<file path="config.mk">
export PLATFORM = ihp-sg13g2
export DESIGN_NAME = prio_encoder_8x3_hs
export DESIGN_NICKNAME = d
export VERILOG_FILES = /design/src/rtl/prio_enc_pkg.sv /design/src/rtl/prio_encoder_8x3_hs_find.sv /design/src/rtl/prio_encoder_8x3_hs.sv
export SDC_FILE = /design/constraint.sdc
export NUM_CORES = 1
export LEC_CHECK = 0
export ABC_AREA = 1
export ABC_CLOCK_PERIOD_IN_PS = 1900
export BUFFER_PORTS_ARGS = -buffer_cell sg13g2_buf_2
export CORE_MARGIN = 17
export CORE_UTILIZATION = 29
export DETAILED_ROUTE_END_ITERATION = 8
export SLEW_MARGIN = 20
export SYNTH_ARGS = -nofsm -noshare
export SYNTH_HDL_FRONTEND = slang
export SYNTH_HIERARCHICAL = 1
export SYNTH_SLANG_ARGS = --single-unit
export TNS_END_PERCENT = 10
</file>
<file path="constraint.sdc">
create_clock -name clk -period 1.9 [get_ports clk]
set_input_delay 0.285 -clock clk [delete_from_list [all_inputs] [get_ports clk]]
set_output_delay 0.285 -clock clk [all_outputs]
set_load 0.02 [all_outputs]
</file>
<file path="src/rtl/prio_enc_pkg.sv">
// Shared types and helpers for the prio_encoder_8x3_hs slice.
// The index width is fixed here; the top-level W parameter defaults to it.
package prio_enc_pkg;

    localparam int W = 3;
    localparam int N = 1 << W;

    // Serving state: IDLE has nothing on the output port, HOLD presents an index.
    typedef enum logic {
        IDLE = 1'b0,
        HOLD = 1'b1
    } state_t;

    // Result of a bit search: whether any bit was set, and where.
    typedef struct packed {
        logic         found;
        logic [W-1:0] idx;
    } hit_t;

    // Highest-set-bit encode; idx is 0 when no bit is set.
    function automatic hit_t highest_set(input logic [N-1:0] vec);
        hit_t hit;
        hit = '0;
        for (int i = 0; i < N; i++) begin
            if (vec[i]) begin
                hit.found = 1'b1;
                hit.idx   = W'(i);
            end
        end
        return hit;
    endfunction

endpackage

</file>
<file path="src/rtl/prio_encoder_8x3_hs_find.sv">
// prio_find: combinational find-first-set searching upward from a start
// offset and wrapping from bit N-1 to bit 0.
module prio_find #(
    parameter int W = prio_enc_pkg::W
) (
    input  logic [(1<<W)-1:0] vec,
    input  logic [W-1:0]      start,
    output logic [W-1:0]      idx,
    output logic              found
);
    localparam int N = 1 << W;

    logic [N-1:0]       rot;
    logic [N-1:0]       rev;
    prio_enc_pkg::hit_t hit;

    // Rotate so the start bit sits at position 0, then the lowest set bit of
    // the rotated vector is the first hit; reversing turns that into a
    // highest-set search.
    always_comb begin
        rot = '0;
        rev = '0;
        for (int i = 0; i < N; i++) begin
            rot[i] = vec[W'(i) + start];
        end
        for (int i = 0; i < N; i++) begin
            rev[i] = rot[N-1-i];
        end
        hit   = prio_enc_pkg::highest_set(rev);
        found = hit.found;
        // W-bit arithmetic wraps the index back into range.
        idx   = W'(N-1) - hit.idx + start;
    end

endmodule

</file>
<file path="src/rtl/prio_encoder_8x3_hs.sv">
// prio_encoder_8x3_hs: latches request pulses into a pending register and
// serves one encoded index per valid/ready transfer.
// Build option: define PRIO_ENC_ROUND_ROBIN_EN for rotating priority
// (starvation-free); otherwise the highest pending index always wins.
module prio_encoder_8x3_hs #(
    parameter int W = prio_enc_pkg::W
) (
    input  logic              clk,
    input  logic              rst_n,
    input  logic              en,
    input  logic [(1<<W)-1:0] req,
    output logic              out_valid,
    input  logic              out_ready,
    output logic [W-1:0]      out_code,
    output logic [(1<<W)-1:0] pend,
    output logic              busy
);
    import prio_enc_pkg::state_t;
    import prio_enc_pkg::IDLE;
    import prio_enc_pkg::HOLD;

    localparam int N = 1 << W;

    state_t       state;
    state_t       state_next;
    logic [N-1:0] pend_next;
    logic [N-1:0] clear_mask;
    logic [N-1:0] find_vec;
    logic [W-1:0] find_start;
    logic [W-1:0] find_idx;
    logic         find_found;
    logic [W-1:0] winner;
    logic         handshake;
    logic         load;

    prio_find #(.W(W)) u_find (
        .vec   (find_vec),
        .start (find_start),
        .idx   (find_idx),
        .found (find_found)
    );

`ifdef PRIO_ENC_ROUND_ROBIN_EN
    logic [W-1:0] last_served;

    // Search upward from the slot after the last one served.
    always_comb begin
        find_vec   = pend;
        find_start = last_served + W'(1);
        winner     = find_idx;
    end

    // Remember the most recently loaded index for the next search.
    always_ff @(posedge clk or negedge rst_n) begin
        if (!rst_n) begin
            last_served <= '0;
        end else if (load) begin
            last_served <= winner;
        end
    end
`else
    // Fixed priority: search the bit-reversed vector from 0, so the first
    // hit is the highest pending index.
    always_comb begin
        find_start = '0;
        find_vec   = '0;
        for (int i = 0; i < N; i++) begin
            find_vec[i] = pend[N-1-i];
        end
        winner = W'(N-1) - find_idx;
    end
`endif

    assign handshake = out_valid & out_ready;
    assign load      = find_found & ((state == IDLE) | handshake);
    assign out_valid = (state == HOLD);
    assign busy      = out_valid | (|pend);

    // Next state and pending update; a new request overrides a clear on the
    // same bit so a re-request is never lost.
    always_comb begin
        // NOTE: every signal gets a default first so no path leaves it unassigned (no latch).
        state_next = state;
        clear_mask = '0;
        if (load) begin
            clear_mask = N'(1) << winner;
        end
        case (state)
            IDLE:    if (find_found) state_next = HOLD;
            HOLD:    if (handshake && !find_found) state_next = IDLE;
            default: state_next = IDLE;
        endcase
        pend_next = (pend & ~clear_mask) | (en ? req : '0);
    end

    // State, pending and output-index registers.
    always_ff @(posedge clk or negedge rst_n) begin
        // NOTE: non-blocking assignments so every register samples pre-edge values.
        if (!rst_n) begin
            state    <= IDLE;
            pend     <= '0;
            out_code <= '0;
        end else begin
            state <= state_next;
            pend  <= pend_next;
            if (load) begin
                out_code <= winner;
            end
        end
    end

endmodule

</file>
* Yosys cells after proc, flatten, opt, wreduce, memory -nomap -nowiden
Cells that the tools add are included.
** Cells by class
- Multiplexer cells :: 13
- Shift-type cells :: 1
- $lt $le $gt $ge :: 0
- Multipliers :: 0
- Add/sub/neg operators :: 2
- Divide/modulo/power cells :: 0
- Eq/ne operators :: 0
- Bitwise operators :: 8
- Reduce and logical (&&, ||, !) cells :: 3
** Operator list (number)
- $mux 4 :: 8
- $mux 8 :: 2
- $and 8x8->8 :: 1
- $not 8->8 :: 1
- $or 8x8->8 :: 1
- $reduce_or 8->1 :: 1
- $shl 1x3->8 const A :: 1
- $sub 3x3->3 const A :: 2
- $and 1x1->1 :: 2
- $mux 1 :: 2
- $or 1x1->1 :: 2
- $pmux 1 s2 :: 1
- $logic_and 1x1->1 :: 1
- $logic_not 1->1 :: 1
- $not 1->1 :: 1
** Storage, ports and cells
- Output and inout port bits :: 13
- Memories :: 0
- Bits in writable memories :: 0
- Register bits after elaboration :: 12
- Word-level logic and storage cells :: 30
- Latch bits :: 0
- Bits in read-only memories :: 0
- Bits of input ports :: 12

* Depth between registers and ports, before layout
Gate-level depths: netlist of run 1.
- Depth in word-level cells :: 15
- Depth in mapped cells :: 21
- Gate-level depth less buffers :: 20

* Hierarchy
The synthesis of run 1 kept the hierarchy.
** By module, submodules not included
- prio_find :: instances 1, area an instance 1066.9 µm², cells an instance 118, sequential area each 0.0 µm²
- prio_encoder_8x3_hs :: instances 1, area an instance 1039.7 µm², cells an instance 66, sequential area each 587.9 µm²

* Worst setup path after synthesis of run 1
No wires, ideal clock.
- Path type :: flip-flop to flip-flop
- Start point :: reg pend[6]
- End point :: reg pend[1]
- Arrival :: 1.361 ns
- Stages on the path, launching flop included :: 17
- Data required time :: 1.780 ns
- Period minus slack after synthesis :: 1.481 ns
- Library setup time :: 0.120 ns
- Slack :: 0.419 ns
- Path buffers :: 0
- Cell sequence :: dfrbpq_1 > inv_1 > nand2_1 > nand2_1 > nand2_1 > nand2_2 > inv_2 > o21ai_1 > and2_2 > nand2_2 > xnor2_1 > a21oi_1 > nor2b_1 > nor2b_1 > nand3_1 > nand2_1 > nand2_1
** Between the ends
- Longest elaborated chain between the ends :: 9
- Elaborated cells on any way between the ends :: 10
- Classes of those cells :: add/sub (2); shift (1); mux (3); bitwise (4)
** RTL lines
- start, declared :: RTL line prio_encoder_8x3_hs.sv:15 : output logic [(1<<W)-1:0] pend,
- start signal, assigned :: RTL line prio_encoder_8x3_hs.sv:105 : pend <= pend_next;
- $mux 4 (2 in a row) :: RTL line prio_enc_pkg.sv:25 : if (vec[i]) begin
- $sub 3x3->3 :: RTL line prio_encoder_8x3_hs_find.sv:32 : idx = W'(N-1) - hit.idx + start;
- named net find_idx[1] :: RTL line prio_encoder_8x3_hs.sv:30 : logic [W-1:0] find_idx;
- $sub 3x3->3 :: RTL line prio_encoder_8x3_hs.sv:70 : winner = W'(N-1) - find_idx;
- $shl 1x3->8 :: RTL line prio_encoder_8x3_hs.sv:86 : clear_mask = N'(1) << winner;
- $mux 8 :: RTL line prio_encoder_8x3_hs.sv:85 : if (load) begin
- $not 8->8 :: RTL line prio_encoder_8x3_hs.sv:93 : pend_next = (pend & ~clear_mask) | (en ? req : '0);
- $and 8x8->8 :: RTL line prio_encoder_8x3_hs.sv:93
- $or 8x8->8 :: RTL line prio_encoder_8x3_hs.sv:93
- named net pend_next[1] :: RTL line prio_encoder_8x3_hs.sv:26 : logic [N-1:0] pend_next;
The timed path passes the listed nets, and every way through them passes these cells.
A chain may end at the register's enable or synchronous reset.

* Worst setup path in the final report of run 1
Ends and elaborated chain as after synthesis.

==> results of run 1 <==
per-layer routing:
metal / vias to the layer above / wire, µm / GRT usage, %
Metal5: - / 0 / 0
Metal4: 0 / 58 / 0
Metal3: 14 / 1830 / 6.99
Metal2: 479 / 1990 / 9.23
Metal1: 637 / - / -
synth_stat cells (2+ instances only):
cell	instances	area, µm²
sg13g2_nor2b_1	5	45.4
sg13g2_inv_4	2	21.8
sg13g2_a21oi_1	5	45.4
sg13g2_dfrbpq_1	12	588
sg13g2_buf_16	2	90.7
sg13g2_xnor2_1	6	87.1
sg13g2_a21oi_2	3	43.5
sg13g2_buf_8	2	47.2
sg13g2_inv_2	2	14.5
sg13g2_nand2_1	73	530
sg13g2_nand3_1	25	227
sg13g2_inv_1	18	98.0
sg13g2_nand2_2	5	54.4
sg13g2_o21ai_1	2	18.1
sg13g2_nor2_1	13	94.3
critical path, delay by kind of cell (launching register included):
family          cells  cell delay [ns]
simple gates       11             0.99
xor+xnor            1             0.09
flops               1             0.22
buf+inv             2             0.08
compound gates      2             0.19
layout make-up:
class / count / share of cell area (%)
Inverter: 22 / 5.83
Sequential cell: 12 / 25.5
Timing Repair Buffer: 26 / 10.1
Multi-Input combinational cell: 145 / 53.8
Clock buffer: 3 / 1.89
Tie cell: 9 / 2.84
kinds of logic (layout without fill, tap and decap cells):
family | count (synthesis) | after routing
flops | 12 | 12
other cells | 1 | 9
buf+inv | 26 | 51
xor+xnor | 7 | 7
simple gates | 127 | 127
compound gates | 11 | 11
power by group through the flow:
stage / sequential (mW) / combinational [mW] / clock (mW)
finish: 0.434 / 0.312 / 0.111
floorplan: 0.457 / 0.202 / 0
global placement: 0.437 / 0.305 / 0
CTS: 0.434 / 0.308 / 0.112
detailed placement: 0.438 / 0.306 / 0
global route: 0.442 / 0.353 / 0.122
metrics by stage:
step           worst slack (ns)  cells  instance area (µm²)  hold slack [ns]  utilization (%)
4_1_cts                   0.242    217                 2300            0.277             32.8
6_report                  0.244    217                 2300            0.278             32.8
3_5_place_dp              0.261    214                 2260            0.293             32.2
2_1_floorplan             0.419    192                 2160            0.339                -
5_1_grt                   0.111    217                 2300            0.282             32.8
3_3_place_gp              0.334    214                 2260            0.295             32.2
how the worst max path moves through the flow:
stage / slack (ns) / endpoint
floorplan: 0.42 / pend[1]
global placement: 0.33 / pend[1]
detailed placement: 0.26 / pend[1]
CTS: 0.24 / pend[1]
global route: 0.11 / pend[1]
finish: 0.24 / pend[1]
state kept, by name, summed over array words and instances, names as in the netlist:
name	flops
out_code	3
out_valid	1
pend	8
cells in the final DEF, fill, tap and decap left out, types with 6 or more instances in the layout:
cell type / n
sg13g2_nor2_1: 13
sg13g2_dfrbpq_1: 12
sg13g2_nand3_1: 25
sg13g2_tielo: 9
sg13g2_inv_1: 18
sg13g2_xnor2_1: 6
sg13g2_nand2_1: 73
sg13g2_buf_2: 24
==> results.toml, run 1 <==
[setup_path]
crit_path_frequent_cell = "sg13g2_nand2_1"
r2r.worst_path.cells = 16
critPathMaxFanout = 5
worst_path_class_setup = "flip-flop to flip-flop"
crit-reg2reg-capture = "pend[1]"
rr_startpoint = "pend[6]"
worst_path_cell_chain = "inv_1 -> nand2_1 -> nand2_1 -> nand2_1 -> nand2_2 -> inv_2 -> o21ai_1 -> and2_2 -> nand2_2 -> xnor2_1 -> a21oi_1 -> nor2b_1 -> nor2b_1 -> nand3_1 -> nand2_1 -> nand2_1"
max_stage_delay_ns = 0.22
setup.reg_to_reg.worst_slack_ns = 0.24
crit_slowest_cell = "sg13g2_dfrbpq_1"
endpoint_arrival_time_on_the_critical_path_ns = 1.71
critical_path.startpoint_type = "flip-flop"
worstSetupStartpoint = "pend[6]"
critPathRequiredTime_ns = 1.96
type_of_element_capturing_the_critical_path = "flip-flop"

[clock_network]
cts_hold_buf = 0
cts.repair.resized = 0
cts_sinks = 12
cts_max_path_buffers = 2
cts_post_setup_buffers_inserted = 0
htree_num_levels = 1
clk_transition_reported_paths_ns = 0.04
cts-buffers-inserted = 3
clk-insertion-delay-late_ns = 0.17
clk_root_buffer_cell = "sg13g2_buf_4"
tritoncts_clock_tree = "built"

[cells_and_area]
layout.area.seq_um2 = 588
finish.net_count = 231
post_route_cells_drive_above_1_share_pct = 18.9
multi_input_comb_area_um2 = 1240
fillers = 504
syn2layout_area_growth_pct = 9.30
n_antenna_cell = 0

[timing]
final.period_utilization_pct = 87.2
drv_fanout = 0
rsz0062_at_grt = "no"
final-hold-violation-count = 0
fmax_mhz = 604
setup_total_negative_slack_ns = 0
clock-skew-final_ns = 0.00172
timing.max_slew.rel_slack_pct = 90.8
timing.final.setup_violations = 0
final-max-slew-violation-count = 0
worst_pin_slew_ns = 0.230
post-route-min-period_ns = 1.66

[power]
p_int_uw = 572
power.share.combinational_pct = 36.5
totalPowerFinal_uw = 857
sequential_power_share_pct = 50.6
pleak_nw = 298
irDropWorstVdd_v = 0.0106
power.density_nw_per_um2 = 372
swShare_pct = 33.3
share_clk_of_total_power_pct = 12.9
power_switching_uw = 285

[routing]
detail-route-antenna-nets = 0
num_vias = 1130
drt-total-wl_um = 3890
avgRoutedWirePerCell_um = 17.9
detail_route.drc_violations = 0
detail_route.iter0.violations = 42
avgViaCountPerCell = 5.21
dr.pass1.iters = 4

[global_routing]
antenna_found_initial = 0
grt_usage_pct = 4.00
grt_start_max_net_pins = 19
grt_overflow_total = 0
grt_pass1_vias = 1190
grt_first_pass_wirelength_um = 6520

[floorplanning]
floorplan.io_pins = 25
die_area_um2 = 14200
tapcell.inserted = 0
core-area_um2 = 7030
initial_utilization_pct = 30.0
die_w_um = 119
die_height_um = 119
rows = 22

[placed_design]
place_congestion = 0.576
hpwl_um = 3250
port_buffer_count = 24

[worst_hold_path]
hold_path.startpoint = "req[0]"
min_to = "pend[0]"
timing.hold.worst.class = "input port to flip-flop"
holdPathStages = 3

[logic_synthesis]
synthSimpleGateAreaFrac_pct = 48.3
synth_comb_area_leader = "simple AND/OR/NAND/NOR gates"
post_synth_num_cell_types = 24
ys_seq_area_share_pct = 27.9
syn-instance-count = 184
syn_area_um2 = 2110
dominantRegCellSynth = "sg13g2_dfrbpq_1"
synthesis.yosys.warnings = 4
synth-seq-cells = 12
synthesized_area_fraction_occupied_by_xor_and_xnor_cells_pct = 4.82
muxShareOfSynthArea_pct = 0
post_synth.cell_area_avg_um2 = 11.4
synth-compound-area-share_pct = 5.68

[outcome]
status = "complete, no violations"

[flow_run]
drv_cap = 0
No activity file was read; power rests on OpenSTA's default activity.
==> run 2: changes to the inputs <==
ABC_AREA = not set   (was 1)
REMOVE_ABC_BUFFERS = 1   (was not set)
==> results.toml, run 2 <==
[outcome]
status = "complete, no violations"

[logic_synthesis]
ys_seq_area_share_pct = 28.4
dominantRegCellSynth = "sg13g2_dfrbpq_1"
synthesis.yosys.warnings = 4
synth_commonest_cells = "sg13g2_dfrbpq_1, sg13g2_o21ai_1, sg13g2_inv_1, sg13g2_mux2_1"
synth-seq-cells = 12
netlist.area_leader.share_pct = 28.4
syn-instance-count = 133
post_synth.cell_area_avg_um2 = 15.6
synthDominantAreaCellType = "sg13g2_dfrbpq_1"
post_synth_num_cell_types = 32
syn_area_um2 = 2070
synth.top_cells.by_area = "sg13g2_dfrbpq_1, sg13g2_mux4_1, sg13g2_mux2_1, sg13g2_o21ai_1, sg13g2_a22oi_1"

[floorplanning]
floorplan.io_pins = 25
core-area_um2 = 6670
die_w_um = 119
initial_utilization_pct = 31.1
tapcell.inserted = 0
die_area_um2 = 14000
die_height_um = 119
rows = 21

[timing]
final-max-slew-violation-count = 0
final-hold-violation-count = 0
rsz0062_at_grt = "no"
timing.final.setup_violations = 0
fmax_mhz = 629
worst_pin_slew_ns = 0.234
timing.max_slew.rel_slack_pct = 90.7
post-route-min-period_ns = 1.59
setup_total_negative_slack_ns = 0
final.period_utilization_pct = 83.6
drv_fanout = 0
clock-skew-final_ns = 0.00390
layout_setup_ws_ns = 0.311

[global_routing]
grt_pass1_vias = 1062
grt_start_max_net_pins = 20
antenna_found_initial = 0
grt_usage_pct = 3.94
grt_first_pass_wirelength_um = 6450
grt_overflow_total = 0

[routing]
dr.pass1.iters = 4
drt-total-wl_um = 3940
detail-route-antenna-nets = 0
num_vias = 1036
detail_route.iter0.violations = 80
avgRoutedWirePerCell_um = 24.2
detail_route.drc_violations = 0
avgViaCountPerCell = 6.36

[power]
power.density_nw_per_um2 = 288
pleak_nw = 284
irDropWorstVdd_v = 0.00253

[clock_network]
cts_post_setup_buffers_inserted = 0
clk-insertion-delay-late_ns = 0.17
tritoncts_clock_tree = "built"
clk_root_buffer_cell = "sg13g2_buf_4"
cts_max_path_buffers = 2
cts_sinks = 12
htree_num_levels = 1
cts.repair.resized = 0
cts_hold_buf = 0
clk_transition_reported_paths_ns = 0.04
cts-buffers-inserted = 3

[placed_design]
port_buffer_count = 24
hpwl_um = 3130
place_ws_ns = 0.344
place_congestion = 0.557
postPlaceCellArea_um2 = 2240

[setup_path]
critPathRequiredTime_ns = 1.95
critical_path.startpoint_type = "flip-flop"
worst_path_class_setup = "flip-flop to flip-flop"
type_of_element_capturing_the_critical_path = "flip-flop"
crit_slowest_cell = "sg13g2_dfrbpq_1"
critPathMaxFanout = 8
max_stage_delay_ns = 0.25
worst_path_cell_chain = "mux4_1 -> mux2_1 -> or2_1 -> o21ai_1 -> xor2_1 -> xnor2_1 -> or2_1 -> a22oi_1 -> o21ai_1"
endpoint_arrival_time_on_the_critical_path_ns = 1.64

[cells_and_area]
stdcell_area_um2 = 2290
final_common_cell = "sg13g2_buf_2"
layout_common_cells = "sg13g2_buf_2, sg13g2_o21ai_1, sg13g2_dfrbpq_1"
post_route_cells_drive_above_1_share_pct = 20.9
largest_reg_flops = 8
multi_input_comb_area_um2 = 1310
layout.area.seq_um2 = 588
fillers = 440
utilization_pct = 34.3
regMostFlops = "pend"
syn2layout_area_growth_pct = 10.4
finish.net_count = 177
n_antenna_cell = 0

[worst_hold_path]
timing.hold.worst.class = "input port to asynchronous set/reset pin"

[flow_run]
drv_cap = 0
[run 2: cell types whose count changed in the layout (fill, tap and decap cells not counted), moves of 9 or more]
cell | before | now
sg13g2_nand2_1 | 73 | 7
sg13g2_nand3_1 | 25 | 4
sg13g2_mux2_1 | 0 | 11
sg13g2_a22oi_1 | 0 | 10
sg13g2_o21ai_1 | 2 | 12
sg13g2_nand2b_1 | 1 | 10
[run 2: logic make-up (layout without fill, tap and decap cells)]
| kind of cell | Yosys count | in the layout | synth area share (%) |
|---|---|---|---|
| buffers and inverters | 17 | 45 | 8.23 |
| AND/OR/NAND/NOR | 50 | 50 | 22.1 |
| flip-flops | 12 | 12 | 28.4 |
| AO/OA/AOI/OAI | 29 | 29 | 13.7 |
| multiplexers | 20 | 20 | 24.4 |
| XOR/XNOR | 4 | 4 | 2.80 |
| other | 1 | 3 | 0.350 |
[run 2: critical path: cells and delay by family (launching register included)]
kind | cells | cell delay [ns]
simple gates | 2 | 0.28
mux | 2 | 0.38
xor+xnor | 2 | 0.29
compound gates | 3 | 0.26
flops | 1 | 0.25
[run 2: metal layers]
metal   GRT usage (%)  part of all wire, %  routed length [µm]  up-vias
Metal1              -                    -                   -      554
Metal2           10.0                   52                2040      459
Metal3           6.12                   46                1810       23
Metal4          0.101                  2.5                  97        0
Metal5              0                    0                   0        -
[run 2: cell type report]
| cell class | count | share of cell area [%] |
|---|---|---|
| clock buffers | 3 | 1.90 |
| inverters | 11 | 2.62 |
| multi-input cells | 103 | 57.1 |
| flip-flops and latches | 12 | 25.7 |
| tie cells | 3 | 0.952 |
| repair buffers | 31 | 11.7 |
[run 2: through the flow]
stage          total power [mW]  instances  hold slack (ns)
6_report                  0.660        163            0.316
5_1_grt                   0.687        163            0.322
4_1_cts                   0.658        163            0.319
3_5_place_dp              0.553        160            0.308
3_3_place_gp              0.553        160            0.299
2_1_floorplan             0.497        129            0.352
[run 2: worst paths after layout]
kind | from | slack [ns] | to | cells after the start
setup / recovery | pend[4] | 0.31 | pend[7] | 9
hold / removal | rst_n | 0.32 | out_code[2] | 1
setup reg to reg | pend[4] | 0.31 | pend[7] | 9
hold reg to reg | out_code[2] | 0.32 | out_code[2] | 1
max in group asynchronous | rst_n | 1.28 | pend[6] | 2
min in group clk | out_code[2] | 0.32 | out_code[2] | 1
[run 2: where the power goes]
group          switching, mW  internal (mW)
logic                  0.100         0.0911
registers             0.0131          0.348
clock network         0.0492         0.0580
total                  0.163          0.497
==> run 3: changes to the inputs <==
ABC_AREA = 1   (was not set)
ABC_CLOCK_PERIOD_IN_PS = 1500   (was 1900)
clock period = 1.5 ns   (was 1.9 ns; I/O delays follow)
==> results.toml, run 3 (synthesis gave the netlist of run 1 again) <==
[outcome]
status = "complete, no violations"

[cells_and_area]
finish.net_count = 253
post_route_cells_drive_above_1_share_pct = 25.9
utilization_pct = 36.0
layout_common_cells = "sg13g2_nand2_1, sg13g2_buf_2, sg13g2_nand3_1"
largest_reg_flops = 8
final_common_cell = "sg13g2_nand2_1"
regMostFlops = "pend"
n_antenna_cell = 0
syn2layout_area_growth_pct = 20.2
post_layout_instance_count_excluding_filler_cells = 239

[setup_path]
timing.critical_path.buf_inv = 1
critPathMaxFanout = 3
worstSetupPathDepth = 16
critPathRequiredTime_ns = 1.55
critical_path.top_delay_family = "simple AND/OR/NAND/NOR gates"
r2r.worst_path.cells = 16
worst_path_class_setup = "flip-flop to flip-flop"
max_stage_delay_ns = 0.18
endpoint_arrival_time_on_the_critical_path_ns = 1.51
crit_slowest_cell = "sg13g2_dfrbpq_1"
type_of_element_capturing_the_critical_path = "flip-flop"
critical_path.startpoint_type = "flip-flop"
worst_path_cell_chain = "nand2_1 -> nand3_1 -> nand2_1 -> nand2_2 -> nand2_2 -> nor2b_2 -> nand2_2 -> nand2_2 -> xnor2_1 -> a21oi_1 -> nor2b_2 -> buf_2 -> nor2b_2 -> nand3_1 -> nand2_1 -> nand2_1"
setup.reg_to_reg.worst_slack_ns = 0.04

[timing]
fmax_mhz = 686
rsz0062_at_grt = "yes"
layout_setup_ws_ns = 0.0424
drv_fanout = 0
final-hold-violation-count = 0
final-max-slew-violation-count = 0
post-route-min-period_ns = 1.46
timing.max_slew.rel_slack_pct = 90.5
final.period_utilization_pct = 97.2
timing.final.setup_violations = 0
worst_pin_slew_ns = 0.239
clock-skew-final_ns = 0.00281

[global_routing]
most_congested_layer_reported_by_global_routing = "Metal2"
grt_overflow_total = 0
grt_use_metal3_pct = 6.10
antenna_found_initial = 0
grt_first_pass_wirelength_um = 6760
grt_pass1_vias = 1221
globalRoutemetal4Util_pct = 0.168
metal2_usage_pct = 10.9
grt_usage_pct = 4.13
grt_start_max_net_pins = 19

[floorplanning]
die_area_um2 = 14200
initial_utilization_pct = 30.0
rows = 22
floorplan.io_pins = 25
core-area_um2 = 7030
die_w_um = 119
die_height_um = 119
tapcell.inserted = 0

[clock_network]
clk_transition_reported_paths_ns = 0.04
cts-buffers-inserted = 3
clk-insertion-delay-late_ns = 0.17
cts_hold_buf = 0
cts_sinks = 12
clk_root_buffer_cell = "sg13g2_buf_4"
tritoncts_clock_tree = "built"
cts_max_path_buffers = 2
htree_num_levels = 1

[power]
irDropWorstVdd_v = 0.00585
pleak_nw = 288
power.density_nw_per_um2 = 460

[routing]
num_vias = 1250
avgRoutedWirePerCell_um = 17.7
avgViaCountPerCell = 5.23
detail_route.iter0.violations = 52
detail_route.drc_violations = 0
dr.pass1.iters = 4
drt-total-wl_um = 4230
detail-route-antenna-nets = 0

[worst_hold_path]
timing.hold.worst.class = "input port to flip-flop"
holdPathStages = 3

[flow_run]
drv_cap = 0

[placed_design]
place_ws_ns = -0.0218
port_buffer_count = 24
place_congestion = 0.495
hpwl_um = 3420
place_inst = 225
-- run 3: cell count changes in the layout (fill, tap and decap cells not counted), moves of 9 or more --
| cell | previous run | this run |
|---|---|---|
| sg13g2_buf_1 | 7 | 21 |
| sg13g2_nand2b_1 | 10 | 1 |
| sg13g2_mux2_1 | 11 | 0 |
| sg13g2_o21ai_1 | 12 | 2 |
| sg13g2_nand3_1 | 4 | 25 |
| sg13g2_a22oi_1 | 10 | 0 |
| sg13g2_nand2_1 | 7 | 61 |
| sg13g2_nand2_2 | 1 | 17 |
-- run 3: timing repair --
action,in CTS,in global routing
pin swaps,1,11
setup buffers,1,10
gates resized for setup,2,18
gates cloned,0,0
setup endpoints to repair,2,11
-- run 3: final timing paths --
path,from,end
setup / recovery,pend[5],pend[2]
hold / removal,req[4],pend[4]
setup reg to reg,pend[5],pend[2]
hold reg to reg,out_code[1],out_code[1]
max in group asynchronous,rst_n,pend[0]
min in group asynchronous,rst_n,out_code[2]
-- run 3: where the power goes --
part / internal (mW) / switching [mW]
clock network: 0.0735 / 0.0619
logic: 0.202 / 0.309
registers: 0.499 / 0.0188
-- run 3: tightest hold or removal path, delay by kind of cell --
kind,cells,cell delay (ns)
simple gates,2,0.07
buf+inv,1,0.06
-- run 3: through the flow --
stage                     setup TNS [ns]  area (µm²)  hold WS (ns)  power [mW]
final                                  0        2530         0.224        1.16
after global routing              -0.595        2530         0.218        1.25
after CTS                              0        2400         0.216        1.12
after detailed placement         -0.0218        2340         0.299       0.970
after global placement                 0        2340         0.294       0.965
after floorplan                        0        2030         0.322       0.818
-- run 3: layout make-up --
cell class,instances,area [µm²]
Timing Repair Buffer,48,397
Multi-Input combinational cell,145,1300
Sequential cell,12,588
Clock buffer,3,43.5
Fill cell,488,4490
Tie cell,9,65.3
Inverter,22,136
-- run 3: metal layers --
| metal | vias up | routed length, µm |
|---|---|---|
| Metal3 | 29 | 1690 |
| Metal2 | 536 | 2380 |
| Metal4 | 0 | 163 |
| Metal5 | - | 0 |
| Metal1 | 685 | - |
